<file path="config.mk">
export PLATFORM = ihp-sg13g2
export DESIGN_NAME = hazard_stall_controller
export DESIGN_NICKNAME = d
export VERILOG_FILES = /design/src/rtl/hazard_stall_controller.sv
export SDC_FILE = /design/constraint.sdc
export NUM_CORES = 1
export LEC_CHECK = 0
export BUFFER_PORTS_ARGS = -buffer_cell sg13g2_buf_2
export CAP_MARGIN = 10
export CORE_MARGIN = 20
export CORE_UTILIZATION = 54
export DETAILED_ROUTE_END_ITERATION = 16
export MAX_ROUTING_LAYER = Metal4
export PLACE_DENSITY = 0.82
export REMOVE_ABC_BUFFERS = 1
export SETUP_SLACK_MARGIN = 0.02
export SKIP_LAST_GASP = 1
export SYNTH_ARGS = -nofsm -noshare
export SYNTH_HDL_FRONTEND = slang
export SYNTH_SLANG_ARGS = --single-unit
</file>
<file path="constraint.sdc">
create_clock -name Clk -period 3.1 [get_ports Clk]
set_input_delay 0.775 -clock Clk [delete_from_list [all_inputs] [get_ports Clk]]
set_output_delay 0.775 -clock Clk [all_outputs]
set_load 0.02 [all_outputs]
</file>
<file path="src/rtl/hazard_stall_controller.sv">
// hazard_stall_controller
// Decode-stage RAW hazard detector and bubble sequencer for the 5-stage MIPS core.
// There is no forwarding, so a producer in execute costs 2 bubbles and one in memory
// costs 1. Writeback producers are covered by the write-first register file.
//
// Build option: define HAZARD_DELAY_SLOT_EN for MIPS delay-slot semantics, where
// FlushDecode stays 0. When it is undefined, a taken redirect in a clean RUN cycle
// flushes the wrong-path fetch.
module hazard_stall_controller #(
   parameter int unsigned STALL_CNT_W = 32
) (
   input  logic                   Clk,
   input  logic                   Reset,
   input  logic [4:0]             RsDecode,
   input  logic [4:0]             RtDecode,
   input  logic                   UsesRs,
   input  logic                   UsesRt,
   input  logic [4:0]             RdExecute,
   input  logic                   RegWriteExecute,
   input  logic [4:0]             RdMemory,
   input  logic                   RegWriteMemory,
   input  logic                   RedirectTaken,
   output logic                   PCWrite,
   output logic                   DecodeWrite,
   output logic                   ControlMuxSignal,
   output logic                   FlushDecode,
   output logic [STALL_CNT_W-1:0] StallCycles
);

   typedef enum logic [0:0] {StRun, StStall} stateT;

   stateT                  stateQ, stateD;
   logic [1:0]             remainQ, remainD;  // bubbles still owed after this cycle
   logic [STALL_CNT_W-1:0] stallCntQ;

   logic hzEx;
   logic hzMem;
   logic bubble;
   logic flush;

   // A stage conflicts when it writes a nonzero register that decode actually reads.
   function automatic logic stageMatch(input logic       regWrite,
                                       input logic [4:0] rd,
                                       input logic       usesRs,
                                       input logic [4:0] rs,
                                       input logic       usesRt,
                                       input logic [4:0] rt);
      return regWrite && (rd != 5'd0) &&
             ((usesRs && (rs == rd)) || (usesRt && (rt == rd)));
   endfunction

   // Hazard detection against the execute and memory producers.
   always_comb begin
      hzEx  = stageMatch(RegWriteExecute, RdExecute, UsesRs, RsDecode, UsesRt, RtDecode);
      hzMem = stageMatch(RegWriteMemory, RdMemory, UsesRs, RsDecode, UsesRt, RtDecode);
   end

   // Stall FSM next state and bubble/flush decisions.
   always_comb begin
      stateD  = stateQ;
      remainD = remainQ;
      bubble  = 1'b0;
      flush   = 1'b0;
      unique case (stateQ)
         StRun: begin
            if (hzEx) begin
               // The first bubble is issued now and one more is owed.
               bubble  = 1'b1;
               stateD  = StStall;
               remainD = 2'd1;
            end else if (hzMem) begin
               // The producer reaches writeback next cycle, so one bubble suffices.
               bubble = 1'b1;
            end else begin
`ifdef HAZARD_DELAY_SLOT_EN
               flush = 1'b0;
`else
               flush = RedirectTaken;
`endif
            end
         end
         StStall: begin
            // Inputs and redirects are ignored; PCWrite=0 already holds the PC.
            bubble = 1'b1;
            if (remainQ > 2'd1) begin
               remainD = remainQ - 2'd1;
            end else begin
               remainD = 2'd0;
               stateD  = StRun;
            end
         end
         default: begin
            stateD  = StRun;
            remainD = 2'd0;
         end
      endcase
      // Reset forces the pipeline to run regardless of the inputs.
      if (Reset) begin
         bubble = 1'b0;
         flush  = 1'b0;
      end
   end

   // Output drive: one bubble decision gates all three enables together.
   always_comb begin
      PCWrite          = ~bubble;
      DecodeWrite      = ~bubble;
      ControlMuxSignal = ~bubble;
      FlushDecode      = flush;
      StallCycles      = stallCntQ;
   end

   // State register; an asynchronous reset discards any owed bubbles.
   always_ff @(posedge Clk or posedge Reset) begin
      if (Reset) begin
         stateQ  <= StRun;
         remainQ <= 2'd0;
      end else begin
         stateQ  <= stateD;
         remainQ <= remainD;
      end
   end

   // Saturating count of bubble cycles; flushes are not counted.
   always_ff @(posedge Clk or posedge Reset) begin
      if (Reset) begin
         stallCntQ <= '0;
      end else if (bubble && (stallCntQ != {STALL_CNT_W{1'b1}})) begin
         stallCntQ <= stallCntQ + STALL_CNT_W'(1);
      end
   end

endmodule
</file>
==> flow_summary_export.csv, run 1 <==
group,metric,value,unit
clock_tree,clkTransAtPathRegs,40,ps
layout,drive_gt1_share,22.5,%
timing,fin_ws,512,ps
synthesis,synthDominantCellAreaShare,44.1,%
synthesis,yosysWarnings,1,
timing,finalSetupViolCount,0,
synthesis,ys_types,28,
placed_design,numPortBuffers,62,
worst_setup_path,worstSetupEndpointType,"primary output",
clock_tree,cts_hold_buf,0,
synthesis,syn_avg_cell_area,16.1,µm²
grt,grt_max_degree,9,
synthesis,ys_top_cells_by_area,"dfrbpq_1 (44%), xnor2_1 (12%), o21ai_1 (9.3%)",
power,p_leak,151,nW
floorplanning,rows,21,
floorplanning,core,6710,µm²
grt,grt_pass1_wl,12.2,mm
clock_tree,postCtsSetupBuffers,0,
layout,fin_cells,324,
placed_design,dp_worst_setup_slack,503,ps
detailed_routing,avgRoutedWirePerCell,23.6,µm
clock_tree,cts_max_level,3,
detailed_routing,vias_per_cell,5.81,
worst_setup_path,worst_ep_required_time,2320,ps
grt,grt_pass1_vias,1929,
floorplanning,die_h,125,µm
grt,grt-busiest-layer,"Metal2",
timing,slew_viol_final,0,
timing,slew_headroom,86.0,%
detailed_routing,route.metal4.wl,133,µm
power,powerDensity,211,nW/µm²
clock_tree,clock_latency,220,ps
power,ir_worst_vdd,0.00208,V
placed_design,hpwl,6.04,mm
layout,fin_util,68.9,%
clock_tree,cts-resized-gates,0,
grt,track_usage,9.64,%
grt,antenna_found_initial,0,
status,status,"finished, final reports clean",
floorplanning,io_pins,63,
worst_setup_path,start_kind,"primary input",
worst_hold_path,min_path_type,"reg -> reg",
detailed_routing,via_count,1883,
detailed_routing,metal3_length,3.07,mm
detailed_routing,final_antenna_net_count,0,
synthesis,yosysMostFrequentCell,"o21ai_1",
grt,use_metal4,0.0903,%
placed_design,place.gp.congestion,0.660,
detailed_routing,drc,0,
worst_setup_path,worst-path-max-fanout,6,
timing,rsz0062_at_grt,"false",
clock_tree,cts-root-buf,"buf_4",
clock_tree,cts_made_buffers,9,
grt,grt-ovfl-total,0,
timing,timing.final.crit_share,83.5,%
synthesis,netlist_instances,242,
layout,diodes,0,
synthesis,synth_largest_area_cell,"dfrbpq_1",
power,total_power,0.973,mW
timing,timing.hold.ws,296,ps
floorplanning,taps,0,
floorplanning,dieWidth,125,µm
synthesis,syn-cell-area,3890,µm²
timing,fin_crit,2590,ps
timing,finalClockSkew,3.14,ps
placed_design,placed_cell_area,4460,µm²
detailed_routing,drt_iter0_drc,85,
synthesis,ys_top_cells_by_count,"o21ai_1 (40), dfrbpq_1 (35), xnor2_1 (32)",
timing,fanout_violations,0,
timing,tightest_slew,351,ps
synthesis,seq_area_frac_synth,44.1,%
worst_setup_path,worst-setup-path-type,"in -> out",
floorplanning,initial_core_util,58.0,%
clock_tree,cts_tree,"done",
synthesis,synthFlopType,"dfrbpq_1",
layout,area_growth,18.6,%
clock_tree,max-clock-path-buffers,2,
timing,setup_tns,0,ps
detailed_routing,drtPass1Iterations,4,
worst_setup_path,worstPathArrival,1810,ps
timing,hold_violations,0,
clock_tree,clock_sinks,35,
floorplanning,dieArea,15600,µm²
detailed_routing,metal2_length,4.45,mm
detailed_routing,wl,7.65,mm
layout,design_area,4620,µm²
grt,gr-usage-metal3,9.98,%
layout,nets,348,
grt,grt_use_metal2,18.8,%
placed_design,placed_cells,310,
timing,fmax,386,MHz
synthesis,ys_seq_elements,35,
run,cap_violations,0,
-- critical path: stages --
cell and delay [ps]:
buf_2 70, xor2_1 100, nor4_1 170, a22oi_1 120, o21ai_1 290, nor2_1 150, buf_2 130
-- final timing paths --
path	slack (ps)	end	startpoint	cells after the start
setup / recovery	510	ControlMuxSignal	RdMemory[4]	7
hold / removal	300	StallCycles[8]	StallCycles[8]	1
setup reg to reg	1440	StallCycles[7]	StallCycles[1]	7
hold reg to reg	300	StallCycles[8]	StallCycles[8]	1
max in group asynchronous	1740	StallCycles[20]	Reset	4
min in group asynchronous	840	StallCycles[9]	Reset	2
-- routing by layer --
layer,part of all wire (%),vias up
Metal5,0,-
Metal2,58,836
Metal4,1.7,0
Metal3,40,34
Metal1,-,1013
-- area by class of cell --
cell class                      instances  area [µm²]
Clock buffer                            9         131
Clock inverter                          5        27.2
Fill cell                             344        2090
Inverter                               11        59.9
Multi-Input combinational cell        181        1970
Sequential cell                        35        1710
Timing Repair Buffer                   83         715
-- cell families after synthesis --
family | share of synthesized area [%]
flops | 44.1
xor+xnor | 17.9
buf+inv | 5.31
simple gates | 21.2
compound gates | 10.1
mux | 1.40
-- state kept, by name, summed over array words and instances, names as in the netlist --
name,count
StallCycles,32
remainQ,2
stateQ,1
-- power breakdown --
group | internal [mW] | switching (mW)
Clock | 0.111 | 0.104
Sequential | 0.643 | 0.0193
Combinational | 0.0451 | 0.0508
-- cell usage in the layout (no fill, tap or decap), types with 3 or more instances in the layout --
master and n:
buf_1 21, and4_1 4, nor2b_1 4, buf_2 62, o21ai_1 40, nor2_1 13
inv_1 16, buf_4 9, dfrbpq_1 35, xor2_1 16, and3_1 3, nand2_1 17
and2_1 4, nor3_1 13, nor4_1 11, xnor2_1 32, mux2_1 3, nand3_1 7
Power figures use the tool's default switching activity.
==> run 2, diff against run 1 <==
CORE_ASPECT_RATIO = 0.5   (was default)
CORE_UTILIZATION = 49   (was 54)
PLACE_DENSITY = 0.78   (was 0.82)
clock period = 2.18 ns   (was 3.1 ns; I/O delays follow)
==> run 2 against run 1 <==
Final area is essentially flat. Final cell count is the same. Critical path depth stayed put. Utilization down 4.0 points. First-iteration DRC count increased by 4.7%. Sequential share of layout area about the same. Count of clock-buffer cells in the layout is the same. Flip-flop and latch count unchanged. Clock power increased by 45%. Combinational power grew 46%. Largest cell class unchanged.
==> flow_summary_export.csv, run 2 (synthesized netlist as in run 1, its figures left out) <==
group,metric,value,unit
layout,diodes,0,
power,powerDensity,301,nW/µm²
timing,slew_headroom,88.2,%
placed_design,place.gp.congestion,0.753,
worst_setup_path,worstSetupEndpointType,"primary output",
grt,antenna_found_initial,0,
worst_setup_path,worstPathArrival,1430,ps
grt,track_usage,9.11,%
timing,fin_ws,207,ps
run,cap_violations,0,
detailed_routing,wl,8.08,mm
layout,layout_common_cells,"buf_2 (62), o21ai_1 (40), dfrbpq_1 (35), xnor2_1 (32), buf_1 (21)",
floorplanning,taps,0,
detailed_routing,drt_iter0_drc,89,
worst_setup_path,worst_ep_required_time,1630,ps
clock_tree,cts_made_buffers,9,
worst_setup_path,critPathMaxStageDelay,160,ps
placed_design,placed_cells,310,
clock_tree,max-clock-path-buffers,2,
timing,rsz0062_at_grt,"false",
power,total_power,1.39,mW
timing,finalSetupViolCount,0,
detailed_routing,avgRoutedWirePerCell,24.9,µm
power,p_leak,180,nW
layout,multi_input_area,1970,µm²
detailed_routing,vias_per_cell,5.87,
timing,tightest_slew,297,ps
grt,grt_pass1_wl,12.7,mm
worst_setup_path,cpMostUsedCell,"buf_2",
layout,nets,348,
worst_setup_path,path_cells,"buf_2 -> xor2_1 -> nor4_1 -> a22oi_1 -> nor3_1 -> nor2_2 -> buf_2",
clock_tree,postCtsSetupBuffers,0,
power,ir_worst_vdd,0.00280,V
worst_setup_path,start_kind,"primary input",
grt,grt_max_degree,9,
detailed_routing,drtPass1Iterations,4,
clock_tree,cts-root-buf,"buf_4",
detailed_routing,final_antenna_net_count,0,
timing,fanout_violations,0,
layout,fill_cells,368,
grt,grt-ovfl-total,0,
layout,largest_reg_flops,32,
layout,final-seq-area,1710,µm²
detailed_routing,via_count,1901,
floorplanning,dieWidth,166,µm
timing,hold_violations,0,
status,status,"finished, final reports clean",
grt,grt_pass1_vias,1959,
floorplanning,dieArea,17100,µm²
layout,final_common_cell,"buf_2",
floorplanning,io_pins,63,
floorplanning,rows,15,
placed_design,hpwl,6.44,mm
timing,timing.final.crit_share,90.5,%
layout,area_growth,18.7,%
timing,finalClockSkew,7.67,ps
clock_tree,cts_tree,"done",
timing,fin_crit,1970,ps
timing,fmax,507,MHz
worst_hold_path,min_path_type,"reg -> reg",
clock_tree,cts_max_level,3,
clock_tree,clock_latency,230,ps
worst_setup_path,worst-path-max-fanout,4,
layout,drive_gt1_share,22.8,%
placed_design,numPortBuffers,62,
floorplanning,initial_core_util,54.6,%
floorplanning,die_h,103,µm
worst_setup_path,worst-setup-path-type,"in -> out",
clock_tree,clock_sinks,35,
detailed_routing,drc,0,
floorplanning,core,7130,µm²
timing,slew_viol_final,0,
placed_design,dp_worst_setup_slack,115,ps
worst_setup_path,crit_slowest_cell,"nor4_1",
clock_tree,clkTransAtPathRegs,40,ps
layout,fin_cells,324,
[run 2: cell count changes in the layout (fill, tap and decap cells not counted)]
| cell | before | now |
|---|---|---|
| nor2_2 | 0 | 1 |
| nor2_1 | 13 | 12 |
[run 2: routing by layer]
layer	vias up	global-route usage, %	routed length, µm	part of all wire (%)
Metal4	0	0	170	2.1
Metal3	49	10.2	3590	44
Metal5	-	-	0	0
Metal2	841	16.8	4320	53
Metal1	1011	-	-	-
[run 2: critical path: cells and delay by family]
family	cells	cell delay [ps]
AO/OA/AOI/OAI	1	110
XOR/XNOR	1	120
buffers and inverters	2	200
AND/OR/NAND/NOR	3	440
[run 2: path summary, 6_finish.rpt]
kind / startpoint / to / slack [ps] / cells past startpoint
hold / removal: remainQ[1] / remainQ[1] / 280 / 2
setup / recovery: RdExecute[1] / PCWrite / 210 / 7
hold reg to reg: remainQ[1] / remainQ[1] / 280 / 2
setup reg to reg: StallCycles[2] / StallCycles[3] / 550 / 7
max in group asynchronous: Reset / StallCycles[23] / 790 / 5
min in group asynchronous: Reset / remainQ[1] / 640 / 2
[run 2: area by class of cell]
cell class                 instances  share of cell area [%]
sequential                        35                    37.1
timing repair buffer              83                    15.5
clock buffer                       9                    2.83
multi-input combinational        181                    42.7
clock inverter                     5                   0.589
inverter                          11                    1.30
[run 2: power breakdown]
part           switching [mW]  total, mW  internal, mW
clock network           0.153      0.311         0.158
registers              0.0244      0.938         0.914
logic                  0.0760      0.140        0.0644
total                   0.253       1.39          1.14
[run 2: repair_timing]
action	in CTS	in global routing
endpoints found under the setup margin	0	3
resized for setup	0	1
hold endpoints to repair	0	0
hold buffers	0	0
[run 2: per-stage QoR]
step | hold slack, ps | utilization, % | cell area, µm² | TNS, ps
2_1_floorplan | 256 | - | 3740 | -14370
3_3_place_gp | 265 | 62.5 | 4460 | 0
3_5_place_dp | 270 | 62.5 | 4460 | 0
4_1_cts | 283 | 64.8 | 4620 | 0
5_1_grt | 302 | 64.8 | 4620 | 0
6_report | 282 | 64.8 | 4620 | 0
==> run 3, diff against run 2 <==
==> constraint.sdc (replaced) <==
create_clock -name Clk -period 2.18 [get_ports Clk]
set_input_delay 0.109 -clock Clk [delete_from_list [all_inputs] [get_ports Clk]]
set_output_delay 0.109 -clock Clk [all_outputs]
set_load 0.02 [all_outputs]
==> run 3 against run 2 <==
Clock power down 1%. Combinational power about the same. Via count up 2.5%. Total power down 0.62%. Utilization up 0.20 points. Critical endpoint is now StallCycles[4]. Setup slack better by 320 ps.
==> flow_summary_export.csv, run 3 (synthesized netlist as in run 1, its figures left out) <==
group,metric,value,unit
clock_tree,cts_max_level,3,
worst_setup_path,worstPathArrival,1740,ps
worst_setup_path,worstSetupEndpointType,"flop",
floorplanning,initial_core_util,54.6,%
timing,hold_violations,0,
placed_design,dp_worst_setup_slack,549,ps
clock_tree,clock_sinks,35,
clock_tree,cts_hold_buf,0,
timing,finalClockSkew,4.95,ps
timing,timing.hold.ws,204,ps
power,p_leak,181,nW
timing,slew_headroom,77.6,%
timing,rsz0062_at_grt,"false",
worst_setup_path,worst_ep_required_time,2270,ps
layout,diodes,0,
clock_tree,cts_tree,"done",
detailed_routing,final_antenna_net_count,0,
floorplanning,rows,15,
layout,fin_util,65.0,%
layout,largest_reg_flops,32,
power,power.share.switching,17.7,%
clock_tree,cts-resized-gates,0,
detailed_routing,vias_per_cell,5.98,
layout,fill_cells,360,
worst_setup_path,start_kind,"flop",
detailed_routing,drc,0,
power,powerDensity,298,nW/µm²
power,comb_power_share,9.9,%
power,ir_worst_vdd,0.00608,V
floorplanning,dieWidth,166,µm
floorplanning,taps,0,
detailed_routing,via_count,1949,
power,intPower,1.14,mW
worst_setup_path,worst-setup-path-type,"reg -> reg",
layout,area_growth,19.1,%
grt,grt_pass1_vias,2005,
clock_tree,max-clock-path-buffers,2,
power,seqPwrFrac,67.9,%
timing,tightest_slew,561,ps
layout,nets,350,
detailed_routing,drt_iter0_drc,134,
detailed_routing,drtPass1Iterations,4,
placed_design,numPortBuffers,62,
placed_design,place.gp.congestion,0.747,
floorplanning,io_pins,63,
status,status,"finished, final reports clean",
timing,slew_viol_final,0,
clock_tree,clkTransAtPathRegs,40,ps
timing,timing.final.crit_share,75.9,%
power,switchingPower,0.244,mW
floorplanning,die_h,103,µm
power,total_power,1.38,mW
placed_design,hpwl,6.43,mm
grt,grt_pass1_wl,12.6,mm
clock_tree,clock_latency,220,ps
timing,fin_crit,1650,ps
grt,antenna_found_initial,0,
clock_tree,cts_made_buffers,9,
timing,fmax,604,MHz
detailed_routing,wl,7.89,mm
timing,fanout_violations,0,
grt,grt-ovfl-total,0,
grt,grt_max_degree,9,
layout,drive_gt1_share,23.0,%
timing,fin_ws,525,ps
worst_setup_path,worst-path-max-fanout,8,
grt,track_usage,8.92,%
worst_hold_path,min_path_type,"in -> async",
floorplanning,dieArea,17100,µm²
power,clkPwrFrac,22.2,%
clock_tree,postCtsSetupBuffers,0,
timing,finalSetupViolCount,0,
timing,setup_tns,0,ps
layout,layout_common_cells,"buf_2 (64), o21ai_1 (40), dfrbpq_1 (35), xnor2_1 (32), buf_1 (21)",
run,cap_violations,0,
detailed_routing,avgRoutedWirePerCell,24.2,µm
floorplanning,core,7130,µm²
layout,final_common_cell,"buf_2",
clock_tree,cts-root-buf,"buf_4",
==> run 3: cell count changes in the layout (fill, tap and decap cells not counted), sizes merged <==
cell / change
buf: +2
==> run 3: power groups by stage <==
stage	combinational (mW)	sequential (mW)	clock [mW]
floorplan	0.0609	0.959	0
global placement	0.135	0.945	0
detailed placement	0.138	0.947	0
CTS	0.138	0.937	0.314
global route	0.148	0.940	0.339
finish	0.137	0.937	0.307
==> run 3: path summary, 6_finish.rpt <==
check,to,slack [ps],cells after the start,start
worst max-delay path,StallCycles[4],530,7,StallCycles[2]
worst min-delay path,remainQ[1],200,2,Reset
min in group Clk,stateQ,210,5,RegWriteExecute
worst min register to register,remainQ[1],290,2,remainQ[1]
max in group asynchronous,StallCycles[0],1180,5,Reset
worst max register to register,StallCycles[4],530,7,StallCycles[2]
==> run 3: area by class of cell <==
type | count | area [µm²] | share of cell area [%]
multi-input cells | 181 | 1970 | 42.5
flip-flops and latches | 35 | 1710 | 37.0
repair buffers | 85 | 733 | 15.8
clock buffers | 9 | 131 | 2.82
inverters | 11 | 59.9 | 1.29
clock inverters | 5 | 27.2 | 0.587
==> run 3: critical path, stage by stage, from the launching register on <==
cell and delay (ps):
dfrbpq_1 220, and4_1 240, nand3_1 260, nor4_2 330, buf_1 220, nor2b_1 60
o21ai_1 60, xnor2_1 120
==> run 3: per-layer routing <==
layer / up-vias / GRT usage, % / routed length, µm
Metal2: 892 / 15.8 / 4130
Metal5: - / - / 0
Metal4: 0 / 0 / 139
Metal3: 39 / 10.5 / 3620
Metal1: 1018 / - / -
==> run 3: through the flow <==
step	instances	instance area, µm²
4_1_cts	326	4640
3_3_place_gp	312	4480
6_report	326	4640
3_5_place_dp	312	4480
2_1_floorplan	227	3740
5_1_grt	326	4640
